## src/rtl/arm_pkg.sv

```systemverilog
// Shared ARM-subset encodings: ALU commands, data-processing opcodes, instruction modes, condition codes.
package arm_pkg;

  localparam logic [3:0] EXE_NOP = 4'b0000;
  localparam logic [3:0] EXE_MOV = 4'b0001;
  localparam logic [3:0] EXE_ADD = 4'b0010;
  localparam logic [3:0] EXE_ADC = 4'b0011;
  localparam logic [3:0] EXE_SUB = 4'b0100;
  localparam logic [3:0] EXE_SBC = 4'b0101;
  localparam logic [3:0] EXE_AND = 4'b0110;
  localparam logic [3:0] EXE_ORR = 4'b0111;
  localparam logic [3:0] EXE_EOR = 4'b1000;
  localparam logic [3:0] EXE_MVN = 4'b1001;

  localparam logic [3:0] OP_MOV = 4'b1101;
  localparam logic [3:0] OP_MVN = 4'b1111;
  localparam logic [3:0] OP_ADD = 4'b0100;
  localparam logic [3:0] OP_ADC = 4'b0101;
  localparam logic [3:0] OP_SUB = 4'b0010;
  localparam logic [3:0] OP_SBC = 4'b0110;
  localparam logic [3:0] OP_AND = 4'b0000;
  localparam logic [3:0] OP_ORR = 4'b1100;
  localparam logic [3:0] OP_EOR = 4'b0001;
  localparam logic [3:0] OP_CMP = 4'b1010;
  localparam logic [3:0] OP_TST = 4'b1000;

  localparam logic [1:0] MODE_DP  = 2'b00;
  localparam logic [1:0] MODE_MEM = 2'b01;
  localparam logic [1:0] MODE_BR  = 2'b10;

  localparam logic [3:0] COND_EQ = 4'b0000;
  localparam logic [3:0] COND_NE = 4'b0001;
  localparam logic [3:0] COND_CS = 4'b0010;
  localparam logic [3:0] COND_CC = 4'b0011;
  localparam logic [3:0] COND_MI = 4'b0100;
  localparam logic [3:0] COND_PL = 4'b0101;
  localparam logic [3:0] COND_VS = 4'b0110;
  localparam logic [3:0] COND_VC = 4'b0111;
  localparam logic [3:0] COND_HI = 4'b1000;
  localparam logic [3:0] COND_LS = 4'b1001;
  localparam logic [3:0] COND_GE = 4'b1010;
  localparam logic [3:0] COND_LT = 4'b1011;
  localparam logic [3:0] COND_GT = 4'b1100;
  localparam logic [3:0] COND_LE = 4'b1101;
  localparam logic [3:0] COND_AL = 4'b1110;

  // status is {N,Z,C,V}; the reserved 1111 encoding never passes
  function automatic logic cond_pass(input logic [3:0] cond, input logic [3:0] status);
    logic n, z, c, v;
    {n, z, c, v} = status;
    case (cond)
      COND_EQ: cond_pass = z;
      COND_NE: cond_pass = !z;
      COND_CS: cond_pass = c;
      COND_CC: cond_pass = !c;
      COND_MI: cond_pass = n;
      COND_PL: cond_pass = !n;
      COND_VS: cond_pass = v;
      COND_VC: cond_pass = !v;
      COND_HI: cond_pass = c && !z;
      COND_LS: cond_pass = !c || z;
      COND_GE: cond_pass = (n == v);
      COND_LT: cond_pass = (n != v);
      COND_GT: cond_pass = !z && (n == v);
      COND_LE: cond_pass = z || (n != v);
      COND_AL: cond_pass = 1'b1;
      default: cond_pass = 1'b0;
    endcase
  endfunction

endpackage

```

## src/rtl/id_stage_if.sv

```systemverilog
// Decode-stage bus: IF/ID inputs, writeback port and ID/EX / hazard-unit outputs.
interface id_stage_if #(parameter int DATA_W = 32);

  logic [31:0]       instruction;
  logic [31:0]       PC_in;
  logic [3:0]        status;
  logic              hazard;
  logic              WB_WB_EN;
  logic [3:0]        WB_Dest;
  logic [DATA_W-1:0] WB_Value;

  logic              WB_EN;
  logic              MEM_R_EN;
  logic              MEM_W_EN;
  logic              B;
  logic              S;
  logic              imm;
  logic [3:0]        EXE_CMD;
  logic [DATA_W-1:0] Val_Rn;
  logic [DATA_W-1:0] Val_Rm;
  logic [11:0]       shift_operand;
  logic [23:0]       signed_imm_24;
  logic [3:0]        Dest;
  logic [3:0]        src1;
  logic [3:0]        src2;
  logic              Two_src;
  logic [31:0]       PC_out;

  modport slave (
    input  instruction, PC_in, status, hazard, WB_WB_EN, WB_Dest, WB_Value,
    output WB_EN, MEM_R_EN, MEM_W_EN, B, S, imm, EXE_CMD, Val_Rn, Val_Rm,
           shift_operand, signed_imm_24, Dest, src1, src2, Two_src, PC_out
  );

  modport master (
    output instruction, PC_in, status, hazard, WB_WB_EN, WB_Dest, WB_Value,
    input  WB_EN, MEM_R_EN, MEM_W_EN, B, S, imm, EXE_CMD, Val_Rn, Val_Rm,
           shift_operand, signed_imm_24, Dest, src1, src2, Two_src, PC_out
  );

endinterface

```

## src/rtl/id_reg_file.sv

```systemverilog
// Architectural registers R0..R14: one write port, two combinational read ports with same-cycle
// writeback bypass; index 15 reads the PC. Synchronous reset loads Ri = i.
module id_reg_file #(
  parameter int DATA_W   = 32,
  parameter int NUM_REGS = 15
) (
  input  logic              clk,
  input  logic              rst,
  input  logic [DATA_W-1:0] pc,
  input  logic              we,
  input  logic [3:0]        wa,
  input  logic [DATA_W-1:0] wd,
  input  logic [3:0]        ra1,
  input  logic [3:0]        ra2,
  output logic [DATA_W-1:0] rd1,
  output logic [DATA_W-1:0] rd2
);

  logic [DATA_W-1:0] regs [NUM_REGS];

  // wa == 15 matches no entry, so writes to the PC index drop out naturally
  always_ff @(posedge clk) begin
    for (int i = 0; i < NUM_REGS; i++) begin
      if (rst)
        regs[i] <= DATA_W'(i);
      else if (we && wa == 4'(i))
        regs[i] <= wd;
    end
  end

  function automatic logic [DATA_W-1:0] read_port(input logic [3:0] idx);
    logic [DATA_W-1:0] val;
    val = pc;
    for (int i = 0; i < NUM_REGS; i++)
      if (idx == 4'(i))
        val = (we && wa == idx) ? wd : regs[i];
    return val;
  endfunction

  always_comb begin
    rd1 = read_port(ra1);
    rd2 = read_port(ra2);
  end

endmodule

```

## src/rtl/id_stage.sv

```systemverilog
// Instruction decode: register file, control decode, condition check against NZCV and bubble insertion.
// Fully combinational apart from the register file writeback.
module id_stage
  import arm_pkg::*;
#(
  parameter int DATA_W   = 32,
  parameter int NUM_REGS = 15
) (
  input  logic        clk,
  input  logic        rst,
  id_stage_if.slave   bus
);

  logic [3:0] cond, opcode, rn, rd, rm;
  logic [1:0] mode;
  logic       i_bit, sl_bit;
  logic       wb_en, mem_r_en, mem_w_en, br, s_flag, imm_flag;
  logic [3:0] exe_cmd;
  logic       kill;

  assign cond   = bus.instruction[31:28];
  assign mode   = bus.instruction[27:26];
  assign i_bit  = bus.instruction[25];
  assign opcode = bus.instruction[24:21];
  assign sl_bit = bus.instruction[20];
  assign rn     = bus.instruction[19:16];
  assign rd     = bus.instruction[15:12];
  assign rm     = bus.instruction[3:0];

  always_comb begin
    exe_cmd  = EXE_NOP;
    wb_en    = 1'b0;
    mem_r_en = 1'b0;
    mem_w_en = 1'b0;
    br       = 1'b0;
    s_flag   = 1'b0;
    imm_flag = 1'b0;
    case (mode)
      MODE_DP: begin
        imm_flag = i_bit;
        wb_en    = 1'b1;
        s_flag   = sl_bit;
        case (opcode)
          OP_MOV: exe_cmd = EXE_MOV;
          OP_MVN: exe_cmd = EXE_MVN;
          OP_ADD: exe_cmd = EXE_ADD;
          OP_ADC: exe_cmd = EXE_ADC;
          OP_SUB: exe_cmd = EXE_SUB;
          OP_SBC: exe_cmd = EXE_SBC;
          OP_AND: exe_cmd = EXE_AND;
          OP_ORR: exe_cmd = EXE_ORR;
          OP_EOR: exe_cmd = EXE_EOR;
          OP_CMP: begin exe_cmd = EXE_SUB; wb_en = 1'b0; s_flag = 1'b1; end
          OP_TST: begin exe_cmd = EXE_AND; wb_en = 1'b0; s_flag = 1'b1; end
          default: begin wb_en = 1'b0; s_flag = 1'b0; end
        endcase
      end
      MODE_MEM: begin
        exe_cmd  = EXE_ADD;
        imm_flag = i_bit;
        if (sl_bit) begin
          mem_r_en = 1'b1;
          wb_en    = 1'b1;
        end else begin
          mem_w_en = 1'b1;
        end
      end
      MODE_BR: br = 1'b1;
      default: ;
    endcase
  end

  // src2/Two_src use the ungated store decode: the hazard unit consumes them to produce
  // hazard, so gating them by hazard would form a combinational loop.
  assign bus.src1    = rn;
  assign bus.src2    = mem_w_en ? rd : rm;
  assign bus.Two_src = (mode == MODE_DP && !i_bit) || mem_w_en;

  id_reg_file #(.DATA_W(DATA_W), .NUM_REGS(NUM_REGS)) u_reg_file (
    .clk (clk),
    .rst (rst),
    .pc  (DATA_W'(bus.PC_in)),
    .we  (bus.WB_WB_EN),
    .wa  (bus.WB_Dest),
    .wd  (bus.WB_Value),
    .ra1 (bus.src1),
    .ra2 (bus.src2),
    .rd1 (bus.Val_Rn),
    .rd2 (bus.Val_Rm)
  );

  assign kill = rst || bus.hazard || !cond_pass(cond, bus.status);

  assign bus.WB_EN    = wb_en    && !kill;
  assign bus.MEM_R_EN = mem_r_en && !kill;
  assign bus.MEM_W_EN = mem_w_en && !kill;
  assign bus.B        = br       && !kill;
  assign bus.S        = s_flag   && !kill;
  assign bus.imm      = imm_flag;
  assign bus.EXE_CMD  = exe_cmd;

  assign bus.shift_operand = bus.instruction[11:0];
  assign bus.signed_imm_24 = bus.instruction[23:0];
  assign bus.Dest          = rd;
  assign bus.PC_out        = bus.PC_in;

endmodule
```

## src/flat_wrapper.sv

```systemverilog
// flat-port wrapper written by rule: the top's interface ports become plain ports
module id_stage_flat import arm_pkg::*;
#(
  parameter int DATA_W   = 32,
  parameter int NUM_REGS = 15
)
  (clk, rst, bus_instruction, bus_PC_in, bus_status, bus_hazard, bus_WB_WB_EN, bus_WB_Dest, bus_WB_Value, bus_WB_EN, bus_MEM_R_EN, bus_MEM_W_EN, bus_B, bus_S, bus_imm, bus_EXE_CMD, bus_Val_Rn, bus_Val_Rm, bus_shift_operand, bus_signed_imm_24, bus_Dest, bus_src1, bus_src2, bus_Two_src, bus_PC_out);
  id_stage_if #(.DATA_W(DATA_W)) bus_i ();
  input  logic clk;
  input  logic rst;
  input wire logic [$bits(bus_i.instruction)-1:0] bus_instruction;
  input wire logic [$bits(bus_i.PC_in)-1:0] bus_PC_in;
  input wire logic [$bits(bus_i.status)-1:0] bus_status;
  input wire logic [$bits(bus_i.hazard)-1:0] bus_hazard;
  input wire logic [$bits(bus_i.WB_WB_EN)-1:0] bus_WB_WB_EN;
  input wire logic [$bits(bus_i.WB_Dest)-1:0] bus_WB_Dest;
  input wire logic [$bits(bus_i.WB_Value)-1:0] bus_WB_Value;
  output wire logic [$bits(bus_i.WB_EN)-1:0] bus_WB_EN;
  output wire logic [$bits(bus_i.MEM_R_EN)-1:0] bus_MEM_R_EN;
  output wire logic [$bits(bus_i.MEM_W_EN)-1:0] bus_MEM_W_EN;
  output wire logic [$bits(bus_i.B)-1:0] bus_B;
  output wire logic [$bits(bus_i.S)-1:0] bus_S;
  output wire logic [$bits(bus_i.imm)-1:0] bus_imm;
  output wire logic [$bits(bus_i.EXE_CMD)-1:0] bus_EXE_CMD;
  output wire logic [$bits(bus_i.Val_Rn)-1:0] bus_Val_Rn;
  output wire logic [$bits(bus_i.Val_Rm)-1:0] bus_Val_Rm;
  output wire logic [$bits(bus_i.shift_operand)-1:0] bus_shift_operand;
  output wire logic [$bits(bus_i.signed_imm_24)-1:0] bus_signed_imm_24;
  output wire logic [$bits(bus_i.Dest)-1:0] bus_Dest;
  output wire logic [$bits(bus_i.src1)-1:0] bus_src1;
  output wire logic [$bits(bus_i.src2)-1:0] bus_src2;
  output wire logic [$bits(bus_i.Two_src)-1:0] bus_Two_src;
  output wire logic [$bits(bus_i.PC_out)-1:0] bus_PC_out;
  assign bus_i.instruction = bus_instruction;
  assign bus_i.PC_in = bus_PC_in;
  assign bus_i.status = bus_status;
  assign bus_i.hazard = bus_hazard;
  assign bus_i.WB_WB_EN = bus_WB_WB_EN;
  assign bus_i.WB_Dest = bus_WB_Dest;
  assign bus_i.WB_Value = bus_WB_Value;
  assign bus_WB_EN = bus_i.WB_EN;
  assign bus_MEM_R_EN = bus_i.MEM_R_EN;
  assign bus_MEM_W_EN = bus_i.MEM_W_EN;
  assign bus_B = bus_i.B;
  assign bus_S = bus_i.S;
  assign bus_imm = bus_i.imm;
  assign bus_EXE_CMD = bus_i.EXE_CMD;
  assign bus_Val_Rn = bus_i.Val_Rn;
  assign bus_Val_Rm = bus_i.Val_Rm;
  assign bus_shift_operand = bus_i.shift_operand;
  assign bus_signed_imm_24 = bus_i.signed_imm_24;
  assign bus_Dest = bus_i.Dest;
  assign bus_src1 = bus_i.src1;
  assign bus_src2 = bus_i.src2;
  assign bus_Two_src = bus_i.Two_src;
  assign bus_PC_out = bus_i.PC_out;
  id_stage #(.DATA_W(DATA_W), .NUM_REGS(NUM_REGS)) u_core (.clk(clk), .rst(rst), .bus(bus_i));
endmodule
```

## config.mk

```make
export PLATFORM = ihp-sg13g2
export DESIGN_NAME = id_stage_flat
export DESIGN_NICKNAME = d
export VERILOG_FILES = /design/src/rtl/arm_pkg.sv /design/src/rtl/id_stage_if.sv /design/src/rtl/id_reg_file.sv /design/src/rtl/id_stage.sv /design/src/flat_wrapper.sv
export SDC_FILE = /design/constraint.sdc
export NUM_CORES = 2
export LEC_CHECK = 0
export BUFFER_PORTS_ARGS = -buffer_cell sg13g2_buf_4
export CAP_MARGIN = 40
export CORE_MARGIN = 24
export CORE_UTILIZATION = 40
export CTS_CLUSTER_DIAMETER = 200
export DETAILED_ROUTE_END_ITERATION = 16
export PLACE_DENSITY = 0.56
export SLEW_MARGIN = 20
export SYNTH_ARGS = -nofsm -noshare
export SYNTH_HDL_FRONTEND = slang
export SYNTH_HIERARCHICAL = 1
export SYNTH_SLANG_ARGS = --single-unit
```

## constraint.sdc

```tcl
create_clock -name clk -period 5.9 [get_ports clk]
set_input_delay 0.59 -clock clk [delete_from_list [all_inputs] [get_ports clk]]
set_output_delay 0.59 -clock clk [all_outputs]
set_load 0.01 [all_outputs]
```

==> flow_summary_export.csv <==
group,metric,value,unit
yosys,ys_seq_area_share,32.9,%
placed_design,io_buffers,238,
clocking,post_cts_resized,0,
outcome,violations,"max-fanout violations",
floorplan,core_area,177000,µm²
timing,hold_viol_final,0,
route,drt_first_iter_violations,5257,
critical_path,crit_fanout,8,
timing,fmaxAchievable,204,MHz
route,vias,44800,
power,p_leak,6460,nW
yosys,syn_area,71400,µm²
route,avgViaCountPerCell,7.29,
min_path,hold_class,"reg2reg",
grt,antenna_found_initial,0,
route,routedWlPerCell,44.8,µm
clocking,cts.sinks,480,
grt,grt_pass1_wl,376000,µm
timing,worst_slew_pin_slew,1460,ps
cells_and_area,n_antenna_cell,0,
power,power.total,9.00,mW
route,route.detailed.drc,0,
cells_and_area,largest-register,"u_core/u_reg_file/regs",
cells_and_area,fillCellCount,11238,
timing,setup_viol,0,
cells_and_area,area_growth,9.97,%
critical_path,path_cells,"buf_4, nor2b_1, nor2b_1, buf_1, mux2_1, buf_1, buf_1, buf_1, nand2b_1, nor2_1, buf_1, buf_1, a221oi_1, a221oi_1, nor2_1, o21ai_1, buf_4",
flow_run,maxCapViolations,0,
yosys,synth-main-ff-cell,"dfrbpq_1",
critical_path,cp_slowest_cell,"a221oi_1",
clocking,clockBufferDepth,3,
floorplan,dieArea,221000,µm²
clocking,htreeDepth,4,
grt,grt_max_degree,17,
floorplan,die_h,471,µm
timing,min_period,4910,ps
timing,clock_skew,0,ps
yosys,ys_types,39,
cells_and_area,nNetsFinal,6251,
yosys,syn_inst,5424,
floorplan,fp.dieW,471,µm
route,metal2_length,114000,µm
grt,grt_overflow_total,0,
critical_path,crit_type,"in2out",
critical_path,critPathCaptureType,"output pin",
cells_and_area,drive_gt1_share,5.99,%
critical_path,arrival,4320,ps
timing,drv_fanout,1,
critical_path,slowest_delay,410,ps
clocking,cts_tree,"done",
timing,finalMaxSlewViolations,0,
clocking,ctsHoldBuffers,0,
floorplan,fp-row-count,111,
timing,holdWs,313,ps
critical_path,cp.required,5310,ps
floorplan,io_pins,263,
yosys,syn_avg_cell_area,13.2,µm²
timing,fin_crit_sh,83.2,%
clocking,root_buffer,"buf_16",
outcome,status,"finished, violations left",
critical_path,worstSetupStartpointType,"input port",
route,drt_pass1_iterations,5,
timing,rsz0062_at_grt,"no",
timing,relSlewSlack,42.0,%
grt,grt_usage,15.6,%
route,postRouteAntennaNets,0,
clocking,clk_pin_slew,30,ps
placed_design,place.gp.congestion,0.647,
timing,setup_tns,0,ps
placed_design,dp_hpwl,226000,µm
power,irDropWorstVdd,0.00331,V
critical_path,crit_top_cell,"buf_1",
clocking,insertion_delay,330,ps
route,wl_metal3,121000,µm
clocking,postCtsSetupBuffers,0,
grt,first_global_vias,40941,
floorplan,initial_core_util,40.3,%
yosys,ys_ff_latch,480,
route,wl_metal4,36500,µm
floorplan,tapCellCount,0,
yosys,yosys_warnings,6,
clocking,cts_buffers,77,
cells_and_area,largest_reg_flops,480,
cells_and_area,top_regs,"u_core/u_reg_file/regs x480",
route,routed_wirelength,275000,µm
power,power.density,115,nW/µm²
-- cells in the final DEF (no fill, tap or decap), types with 9 or more instances in the layout --
| master | count |
|---|---|
| a21o_1 | 125 |
| a21oi_1 | 306 |
| a221oi_1 | 188 |
| a22oi_1 | 107 |
| and2_1 | 39 |
| and3_1 | 13 |
| and4_1 | 11 |
| buf_1 | 698 |
| buf_16 | 81 |
| buf_2 | 9 |
| buf_4 | 239 |
| dfrbpq_1 | 480 |
| inv_1 | 126 |
| mux2_1 | 108 |
| nand2_1 | 594 |
| nand2_2 | 9 |
| nand2b_1 | 578 |
| nand3_1 | 177 |
| nand3b_1 | 27 |
| nand4_1 | 76 |
| nor2_1 | 302 |
| nor2b_1 | 38 |
| nor3_1 | 239 |
| nor3_2 | 9 |
| nor4_1 | 36 |
| o21ai_1 | 921 |
| or2_1 | 54 |
| or3_1 | 13 |
| or4_1 | 21 |
| tiehi | 480 |
| xnor2_1 | 11 |
-- area by class of cell --
class	instances	area, µm²	area share (%)
Inverter	128	700	0.892
Timing Repair Buffer	946	8620	11.0
Sequential cell	480	23500	29.9
Multi-Input combinational cell	4030	38600	49.1
Tie cell	480	3480	4.43
Clock buffer	81	3670	4.68
-- critical path, delay by kind of cell --
kind | cells | cell delay (ps)
buf+inv | 8 | 1710
compound gates | 3 | 720
simple gates | 5 | 960
mux | 1 | 300
-- power by group --
group	total, mW	switching [mW]	internal (mW)
logic	1.41	0.935	0.478
registers	4.47	0.0312	4.43
clock network	3.12	1.12	2.00
total	9.00	2.08	6.91
-- routing by layer --
| layer | vias to the layer above | share of wire, % | track usage (%) |
|---|---|---|---|
| Metal4 | 256 | 13 | 3.44 |
| Metal1 | 19986 | - | - |
| Metal5 | - | 1.3 | 0.318 |
| Metal3 | 3379 | 44 | 25.0 |
| Metal2 | 21179 | 42 | 34.8 |
-- per-stage QoR --
step           util, %  cell area [µm²]  instances  worst slack (ps)
2_1_floorplan        -            74900       5903              2970
3_3_place_gp      42.3            74900       6064              1100
3_5_place_dp      42.3            74900       6064              1030
4_1_cts           44.3            78600       6145              1000
5_1_grt           44.3            78600       6145               714
6_report          44.3            78600       6145               991
-- logic make-up after synthesis --
| group | after synthesis | share of synthesized area [%] |
|---|---|---|
| muxes | 112 | 2.96 |
| xor gates and xnor gates | 16 | 0.325 |
| and+or+nand+nor | 2252 | 27.4 |
| AOI/OAI and AO/OA | 1650 | 23.3 |
| DFF | 480 | 32.9 |
| buffers and inverters | 913 | 13.1 |
| other | 1 | 0.0102 |
-- Yosys cell counts (12+ instances only) --
library cell	count	share of area, %
or3_1	13	0.23
a21o_1	125	2.2
a221oi_1	188	3.8
nor4_1	36	0.55
buf_4	101	2.1
a22oi_1	107	1.6
or4_1	21	0.43
nor2b_1	38	0.48
nand3_1	177	2.2
buf_1	335	3.4
nor3_1	239	3.0
and2_1	39	0.50
inv_1	126	0.96
nand3b_1	27	0.48
or2_1	54	0.69
a21oi_1	306	3.9
buf_8	79	2.6
mux2_1	108	2.7
nand2b_1	578	7.3
buf_2	258	3.3
nand4_1	76	1.2
nand2_1	594	6.0
buf_16	12	0.76
and3_1	13	0.23
dfrbpq_1	480	33
o21ai_1	921	12
nor2_1	302	3.1
-- final timing paths --
path,slack (ps),cells after the start,end,from
max reg2reg,5210,3,u_core/u_reg_file/regs[1][85]$_SDFFCE_PN0P_,u_core/u_reg_file/regs[1][85]$_SDFFCE_PN0P_
min,310,2,u_core/u_reg_file/regs[1][44]$_SDFFCE_PN0P_,u_core/u_reg_file/regs[1][44]$_SDFFCE_PN0P_
min reg2reg,310,2,u_core/u_reg_file/regs[1][44]$_SDFFCE_PN0P_,u_core/u_reg_file/regs[1][44]$_SDFFCE_PN0P_
max,990,17,bus_Val_Rm[13],bus_instruction[26]
Power figures use the tool's default switching activity.
